===== src/rtl/alu_pkg.sv =====
`default_nettype none
// ============================================================================
// Module      : alu_pkg
// Description : Shared definitions for the RV32 ALU control interface: ALU
//               control codes, RV32I opcode values, skid-buffer state
//               encoding and the decoded-op record carried through the
//               issue stage.
// Revision    : 1.0 - initial release
// ============================================================================
package alu_pkg;

   localparam int XLEN_SUPPORTED = 32;

   // ALU control codes
   localparam logic [3:0] ALU_AND  = 4'd0;
   localparam logic [3:0] ALU_OR   = 4'd1;
   localparam logic [3:0] ALU_ADD  = 4'd2;
   localparam logic [3:0] ALU_SUB  = 4'd6;
   localparam logic [3:0] ALU_SLTU = 4'd7;
   localparam logic [3:0] ALU_NOR  = 4'd12;  // reserved for a future custom-0 opcode

   // RV32I major opcodes (instr[6:0])
   localparam logic [6:0] OPC_OP     = 7'b0110011;
   localparam logic [6:0] OPC_OPIMM  = 7'b0010011;
   localparam logic [6:0] OPC_LOAD   = 7'b0000011;
   localparam logic [6:0] OPC_STORE  = 7'b0100011;
   localparam logic [6:0] OPC_BRANCH = 7'b1100011;

   // Skid buffer occupancy
   typedef enum logic [1:0] {
      EMPTY = 2'd0,
      ONE   = 2'd1,
      FULL  = 2'd2
   } skid_state_t;

   // One decoded ALU operation
   typedef struct packed {
      logic [3:0]  control;
      logic [31:0] a;
      logic [31:0] b;
      logic [4:0]  rd;
      logic        illegal;
   } alu_op_t;

   function automatic logic [31:0] sext12(input logic [11:0] imm);
      return {{20{imm[11]}}, imm};
   endfunction

endpackage
`default_nettype wire


===== src/rtl/alu_op_decode.sv =====
`default_nettype none
// ============================================================================
// Module      : alu_op_decode
// Description : Pure combinational RV32I decode into an ALU op record.
// Ports       : instr_i  - instruction word
//               rs1_i    - rs1 read data
//               rs2_i    - rs2 read data
//               op_o     - control / a / b / rd / illegal
// Revision    : 1.0 - initial release
// ============================================================================
module alu_op_decode
   import alu_pkg::*;
#(
   parameter bit MEM_ADDR_EN = 1'b1,
   parameter bit BRANCH_EN   = 1'b1
) (
   input  logic [31:0] instr_i,
   input  logic [31:0] rs1_i,
   input  logic [31:0] rs2_i,
   output alu_op_t     op_o
);

   logic [6:0]  w_opcode;
   logic [2:0]  w_f3;
   logic        w_f7b5;
   logic [31:0] w_imm_i;
   logic [31:0] w_imm_s;
   logic [3:0]  w_ctl;
   logic [31:0] w_b;
   logic        w_legal;
   logic        w_writes_rd;
   logic        unused_rs_fields;

   assign w_opcode = instr_i[6:0];
   assign w_f3     = instr_i[14:12];
   assign w_f7b5   = instr_i[30];
   assign w_imm_i  = sext12(instr_i[31:20]);
   assign w_imm_s  = sext12({instr_i[31:25], instr_i[11:7]});

   // Register specifiers are resolved upstream; only their data arrives here.
   assign unused_rs_fields = ^instr_i[19:15];

   always_comb begin
      w_ctl       = ALU_ADD;
      w_b         = rs2_i;
      w_legal     = 1'b0;
      w_writes_rd = 1'b1;
      case (w_opcode)
         OPC_OP, OPC_OPIMM: begin
            w_legal = 1'b1;
            w_b     = (w_opcode == OPC_OP) ? rs2_i : w_imm_i;
            case (w_f3)
               3'b000:  w_ctl = (w_opcode == OPC_OP && w_f7b5) ? ALU_SUB : ALU_ADD;
               3'b111:  w_ctl = ALU_AND;
               3'b110:  w_ctl = ALU_OR;
               3'b011:  w_ctl = ALU_SLTU;
               default: w_legal = 1'b0;
            endcase
         end
         OPC_LOAD: begin
            w_legal = MEM_ADDR_EN;
            w_b     = w_imm_i;
         end
         OPC_STORE: begin
            w_legal     = MEM_ADDR_EN;
            w_b         = w_imm_s;
            w_writes_rd = 1'b0;
         end
         OPC_BRANCH: begin
            // Only BEQ/BNE: the consumer tests the SUB result for zero.
            w_legal     = BRANCH_EN && (w_f3 == 3'b000 || w_f3 == 3'b001);
            w_ctl       = ALU_SUB;
            w_writes_rd = 1'b0;
         end
         default: w_legal = 1'b0;
      endcase
   end

   // Illegal ops are still issued, but carry an all-zero payload.
   always_comb begin
      op_o         = '0;
      op_o.illegal = !w_legal;
      if (w_legal) begin
         op_o.control = w_ctl;
         op_o.a       = rs1_i;
         op_o.b       = w_b;
         op_o.rd      = w_writes_rd ? instr_i[11:7] : 5'd0;
      end
   end

endmodule
`default_nettype wire


===== src/rtl/alu_issue_stage.sv =====
`default_nettype none
// ============================================================================
// Module      : alu_issue_stage
// Description : Decodes RV32I instructions and issues ALU ops through a
//               registered valid/ready stage backed by a 2-entry skid buffer.
// Ports       : clk, reset_n (async, active low), flush (sync drop)
//               in_valid/in_ready/in_instr/in_rs1/in_rs2  - upstream
//               out_valid/out_ready/out_control/out_a/out_b/out_rd/
//               out_illegal                               - ALU side
// Revision    : 1.0 - initial release
// ============================================================================
module alu_issue_stage
   import alu_pkg::*;
#(
   parameter int XLEN        = 32,
   parameter bit MEM_ADDR_EN = 1'b1,
   parameter bit BRANCH_EN   = 1'b1
) (
   input  logic            clk,
   input  logic            reset_n,
   input  logic            flush,
   input  logic            in_valid,
   output logic            in_ready,
   input  logic [31:0]     in_instr,
   input  logic [XLEN-1:0] in_rs1,
   input  logic [XLEN-1:0] in_rs2,
   output logic            out_valid,
   input  logic            out_ready,
   output logic [3:0]      out_control,
   output logic [XLEN-1:0] out_a,
   output logic [XLEN-1:0] out_b,
   output logic [4:0]      out_rd,
   output logic            out_illegal
);

   skid_state_t state_q, state_d;
   alu_op_t     head_q, head_d;   // oldest op, drives out_*
   alu_op_t     tail_q, tail_d;   // second op, held only while FULL
   alu_op_t     w_dec;
   logic        w_push;
   logic        w_pop;

   alu_op_decode #(
      .MEM_ADDR_EN (MEM_ADDR_EN),
      .BRANCH_EN   (BRANCH_EN)
   ) u_decode (
      .instr_i (in_instr),
      .rs1_i   (in_rs1),
      .rs2_i   (in_rs2),
      .op_o    (w_dec)
   );

   assign in_ready  = (state_q != FULL);
   assign out_valid = (state_q != EMPTY);
   assign w_push    = in_valid && in_ready;
   assign w_pop     = out_valid && out_ready;

   always_comb begin
      state_d = state_q;
      head_d  = head_q;
      tail_d  = tail_q;
      if (flush) begin
         // Data registers keep their contents; only occupancy is cleared.
         state_d = EMPTY;
      end else begin
         case (state_q)
            EMPTY: begin
               if (w_push) begin
                  head_d  = w_dec;
                  state_d = ONE;
               end
            end
            ONE: begin
               case ({w_push, w_pop})
                  2'b11: head_d = w_dec;
                  2'b10: begin
                     tail_d  = w_dec;
                     state_d = FULL;
                  end
                  2'b01: state_d = EMPTY;
                  default: state_d = ONE;
               endcase
            end
            FULL: begin
               // in_ready is low here, so a pop never coincides with a push.
               if (w_pop) begin
                  head_d  = tail_q;
                  state_d = ONE;
               end
            end
            default: state_d = EMPTY;
         endcase
      end
   end

   always_ff @(posedge clk or negedge reset_n) begin
      if (!reset_n) begin
         state_q <= EMPTY;
         head_q  <= '0;
         tail_q  <= '0;
      end else begin
         state_q <= state_d;
         head_q  <= head_d;
         tail_q  <= tail_d;
      end
   end

   assign out_control = head_q.control;
   assign out_a       = head_q.a;
   assign out_b       = head_q.b;
   assign out_rd      = head_q.rd;
   assign out_illegal = head_q.illegal;

endmodule
`default_nettype wire

===== config.mk =====
export PLATFORM = asap7
export DESIGN_NAME = alu_issue_stage
export DESIGN_NICKNAME = d
export VERILOG_FILES = /design/src/rtl/alu_pkg.sv /design/src/rtl/alu_op_decode.sv /design/src/rtl/alu_issue_stage.sv
export SDC_FILE = /design/constraint.sdc
export NUM_CORES = 1
export LEC_CHECK = 0
export ABC_CLOCK_PERIOD_IN_PS = 650
export BUFFER_PORTS_ARGS = -buffer_cell BUFx3_ASAP7_75t_R
export CORE_ASPECT_RATIO = 1.1
export CORE_MARGIN = 1.2
export CORE_UTILIZATION = 61
export CORNER = WC
export DETAILED_ROUTE_END_ITERATION = 16
export PLACE_DENSITY = 0.88
export SYNTH_ARGS = -nofsm -noshare
export SYNTH_HDL_FRONTEND = slang
export SYNTH_SLANG_ARGS = --single-unit

===== constraint.sdc =====
# times in ps, capacitances in fF
create_clock -name clk -period 650 [get_ports clk]
set_input_delay 65 -clock clk [delete_from_list [all_inputs] [get_ports clk]]
set_output_delay 65 -clock clk [all_outputs]
set_load 10 [all_outputs]

# Word-level counts from Yosys, hierarchy flattened
# Index checks and enable logic that the tools add are counted.
# Widths: inputs -> output; s select.
[totals] ff_bits=150 out_inout_bits=76 in_bits=101
[op_classes] n_mux=18 bitwise_logic=1 n_eq_ne=21 reduce_logical=16
[ops] cell="$mux 74" n=3
[ops] cell="$pmux 74 s3" n=1
[ops] cell="$pmux 32 s3" n=1
[ops] cell="$mux 73" n=1
[ops] cell="$mux 32" n=1
[ops] cell="$pmux 4 s4" n=1
[ops] cell="$eq 7x6->1 const B" n=2
[ops] cell="$pmux 2 s3" n=2
[ops] cell="$ne 3x3->1 const B" n=3
[ops] cell="$pmux 4 s2" n=1
[ops] cell="$eq 7x2->1 const B" n=1
[ops] cell="$eq 7x5->1 const B" n=1
[ops] cell="$eq 7x7->1 const B" n=1
[ops] cell="$eq 2x2->1 const B" n=3
[ops] cell="$eq 3x3->1 const B" n=2
[ops] cell="$mux 2" n=3
[ops] cell="$ne 2x2->1 const B" n=3
[ops] cell="$reduce_and 3->1" n=2
[ops] cell="$reduce_or 2->1" n=3
[ops] cell="$mux 5" n=1
[ops] cell="$reduce_and 5->1" n=1
[ops] cell="$eq 2x1->1 const B" n=2
[ops] cell="$reduce_or 4->1" n=1
[ops] cell="$eq 3x1->1 const B" n=1
[ops] cell="13 further kinds" n=15

# Longest topological paths before layout
[depth] ltp_word=8 depth_mapped=8 ltp_nobuf=6

# Hierarchy
# From an unflattened synthesis, not the netlist that was laid out.
[unflattened] cells_unflattened=993 hier_area_um2=129.106
[by_module_without_submodules] module="alu_issue_stage" instances=1 seq_area_each_um2=56.862 cells_each=828 area_each_um2=113.914
[by_module_without_submodules] module="alu_op_decode" instances=1 seq_area_each_um2=0.000 cells_each=165 area_each_um2=15.192

# Worst setup path after synthesis
# OpenSTA, ideal clock, no wires.
[synth_timing] path_kind="register to register" from="register state_q[1]" to="register head_q (netlist bit out_illegal)" setup_ps=37.6 synth_period_minus_slack_ps=422.3 slack_ps=227.7 arrival_time_ps=384.8 stages_incl_launch_ff=8 cell_sequence="DFFASRHQNx1 BUFx2 NAND2x1 OA22x2 NOR2x1 BUFx2 OA211x2 AOI21x1"
[synth_between] elab_chain_cells=5
[synth_rtl] element="from (decl)" line_no="alu_issue_stage.sv:36" source="skid_state_t state_q, state_d;"
[synth_rtl] element="from (signal assigned)" line_no="alu_issue_stage.sv:102" source="state_q <= state_d;"
[synth_rtl] element="$ne 2x2->1 or $reduce_bool 2->1 (tied branches)" line_no="alu_issue_stage.sv:53, alu_issue_stage.sv:54"
[synth_rtl] element="$logic_and 1x1->1 (on tied branches)" line_no="alu_issue_stage.sv:55, alu_issue_stage.sv:56"
[synth_rtl] element="$eq 2x2->1" line_no="alu_issue_stage.sv:74" source="case ({w_push, w_pop})"
[synth_rtl] element="$ne 2x1->1 (no line)"
[synth_rtl] element="$reduce_and 5->1 (no line)"
[synth_rtl] element="to (signal assigned)" line_no="alu_issue_stage.sv:99" source="head_q <= '0;"
[synth_rtl] element="to (signal assigned)" line_no="alu_issue_stage.sv:103" source="head_q <= head_d;"
[synth_rtl] element="to (decl)" line_no="alu_issue_stage.sv:37" source="alu_op_t head_q, head_d;"
# Parallel ways exist; a longest one is shown, timed or not.
# A chain may end at the register's enable or synchronous reset.

# Worst setup path in the final report
[layout_timing] from="register state_q[1]" to="output port in_ready"
[layout_between] elab_chain_cells=1
[layout_rtl] element="$ne 2x2->1" line_no="alu_issue_stage.sv:53" source="assign in_ready = (state_q != FULL);"
[layout_rtl] element="to (decl)" line_no="alu_issue_stage.sv:23" source="output logic in_ready,"
# No other way between the ends.

==> out/qor.yml <==
portBuffers: 170
synth_top_area_cell: "DFFASRHQNx1"
synthTopCellsByCount: "148 x DFFASRHQNx1, 121 x INVx1, 102 x AND3x1"
fin_hold_ws_ps: 3.241
r2r_start: "state_q[1]"
hold_class: "primary input to flop"
fill_cells: 923
clock_latency_ps: 124
cts_sinks: 148
drv_cap: 0
coreArea_um2: 188.5
ir_drop_mv: 1.880
drt_iter0_drc: 213
wl_per_cell_um: 2.160
yosysTopAreaCellShare_pct: 47.78
cp-start-kind: "flop"
remaining_drc_errors: 0
synth_seq_area_share_pct: 47.78
io_pins: 177
clock-root-buffer: "BUFx4"
grt_pass1_vias: 8622
via_count: 9109
firstDrtPassIters: 3
cts_buffers: 17
crit_arrival_ps: 494
rsz0062_at_grt: "false"
seqPwrFrac_pct: 37.5
syn2layout_area_growth_pct: 25.07
syn_avg_cell_area_um2: 0.1485
cp.required_ps: 585
combPwrFrac_pct: 32.9
hpwl_mm: 1.730
wirelength_mm: 2.693
slew_headroom_pct: 24.96
fp.dieArea_um2: 264.9
chipWidth_um: 15.63
status: "completed"
drv_slew: 0
final_nets: 1230
cts-htree-levels: 4
hold_path_depth: 4
yosysMostFrequentCell: "DFFASRHQNx1"
net-switching-power_w: 0.0002338
timing_hold_violations_final: 0
syn_inst: 791
ys_ff_latch: 148
max_freq_ghz: 1.788
yosysUniqueCellTypes: 30
ys_top_cells_by_area: "DFFASRHQNx1 48%, AND3x1 7.6%, AOI221x1 7.3%"
layout_min_cycle_time_ps: 559.3
async_flop_share_pct: 100.0
via_per_inst: 7.305
setup_violations: 0
finalSetupTns_ps: 0
clk_pin_slew_ps: 25
overflow: 0
powerDensity_mw_per_mm2: 4337
internal_power_w: 0.0004017
synth_area_um2: 117.4
reg2reg_to: "out_a[30]"
post-route-period-util_pct: 86.05
ys_warn_count: 1
grt_max_degree: 75
diodes: 0
cts.repair_timing.setup_buffer_count: 0
placementRows: 53
grtUsageTotal_pct: 12.36
ff2ff_path_depth: 6
die_h_um: 16.95
cp_max_fo: 16
grt_pass1_wl_mm: 4.271
drive_gt1_share_pct: 34.62
gp_congestion: 0.5644
critPathKind: "flop to primary output"
holdCritStartpoint: "in_instr[10]"
clockPowerShare_pct: 29.7
whs_endpoint: "tail_q[4]"
cts_tree: "built"
clk_path_buf_depth: 2
fin_skew_ps: 8.631
synth_flop_cell: "DFFASRHQNx1"
leakagePower_nw: 1389
r2r_slack_ps: 117
drtAntennaViolNets: 0
critPathCaptureType: "primary output"
start_util_pct: 62.28
tightest_slew_ps: 240.1
p_sw_share_pct: 36.71
==> what timing repair did <==
item                                   in CTS  in global routing
hold buffers                               46                 10
gates resized for setup                     0                  0
setup endpoints to repair                   0                  0
endpoints found under the hold margin     156                 11
==> logic make-up (layout without fill, tap and decap cells) <==
kind of cell,count (synthesis),in the layout,share of synthesized area (%)
AO/OA/AOI/OAI,245,245,26.84
AND/OR/NAND/NOR,203,203,15.63
buffers and inverters,192,395,9.536
flip-flops,148,148,47.78
other,2,149,0.07450
XOR/XNOR,1,1,0.1366
==> cell type report <==
| class | count | area, um^2 | area share [%] |
|---|---|---|---|
| clock buffer | 21 | 3.966 | 2.700 |
| clock inverter | 10 | 1.108 | 0.7545 |
| inverter | 121 | 5.293 | 3.604 |
| multi-input combinational | 449 | 50.04 | 34.07 |
| sequential | 148 | 56.10 | 38.20 |
| tap | 106 | 3.091 | 2.105 |
| tie | 149 | 6.517 | 4.438 |
| timing repair buffer | 243 | 20.75 | 14.13 |
==> registers in the layout, indices dropped and copies added (netlist names) <==
signal       cells
out_rd           5
out_a           32
out_illegal      1
state_q          2
tail_q          73
out_control      3
out_b           32
==> metal layers <==
metal,vias up,global-route usage [%],wire [um]
M6,0,0,0
M4,121,4.342,371
M7,-,0,0
M5,0,3.181,97
M1,3262,-,-
M2,4918,26.65,834
M3,808,26.32,1389
==> power groups by stage <==
stage / logic, W / clock network (W) / registers, W
detailed placement: 0.000204 / 0 / 0.000242
floorplan: 0.000155 / 0 / 0.000238
CTS: 0.000209 / 0.000189 / 0.000238
global placement: 0.000203 / 0 / 0.000241
finish: 0.000209 / 0.000189 / 0.000239
global route: 0.000217 / 0.000195 / 0.000241
==> per-stage QoR <==
stage,total power [W],setup WS [ps],cells,area [um^2],utilization [%]
finish,0.0006369,90.70,1247,146.9,77.89
global route,0.0006534,74.85,1247,146.9,77.89
CTS,0.0006358,92.55,1237,146.1,77.51
detailed placement,0.0004464,124.2,1160,137.7,73.04
global placement,0.0004437,129.1,1160,137.7,73.04
floorplan,0.0003932,227.7,938,123.9,-
==> critical path, cell delays in order, from the launching register on <==
cell and delay (ps):
DFFASRHQNx1 125, INVx1 31, AND2x2 44, INVx1 86, BUFx3 80
==> worst max path at each step <==
stage	to	from	slack [ps]	cells after the start
detailed placement	out_b[31]	in_instr[6]	124	8
global placement	out_b[28]	in_instr[6]	129	8
finish	in_ready	state_q[1]	91	4
CTS	in_ready	state_q[1]	93	4
global route	in_ready	state_q[1]	75	4
floorplan	out_illegal	state_q[1]	228	7
==> cells in the final DEF (no fill, tap or decap), drive strengths merged <==
master       n
DFFASRHQN  148
OR3          9
OA22        29
TIELO        1
AND3       102
OR2          2
INV        130
OAI21       28
OR4          7
OR5          5
BUF        264
CKINVDC      1
AO21        49
TIEHI      148
AND2        49
AO22         7
NOR2         3
AND5         3
AOI21       44
NOR3         3
XOR2         1
OA211        9
AO32         1
OA21        30
AOI221      42
AND4         3
NAND2       17
AO221        6
(Power assumes the default switching activity.)
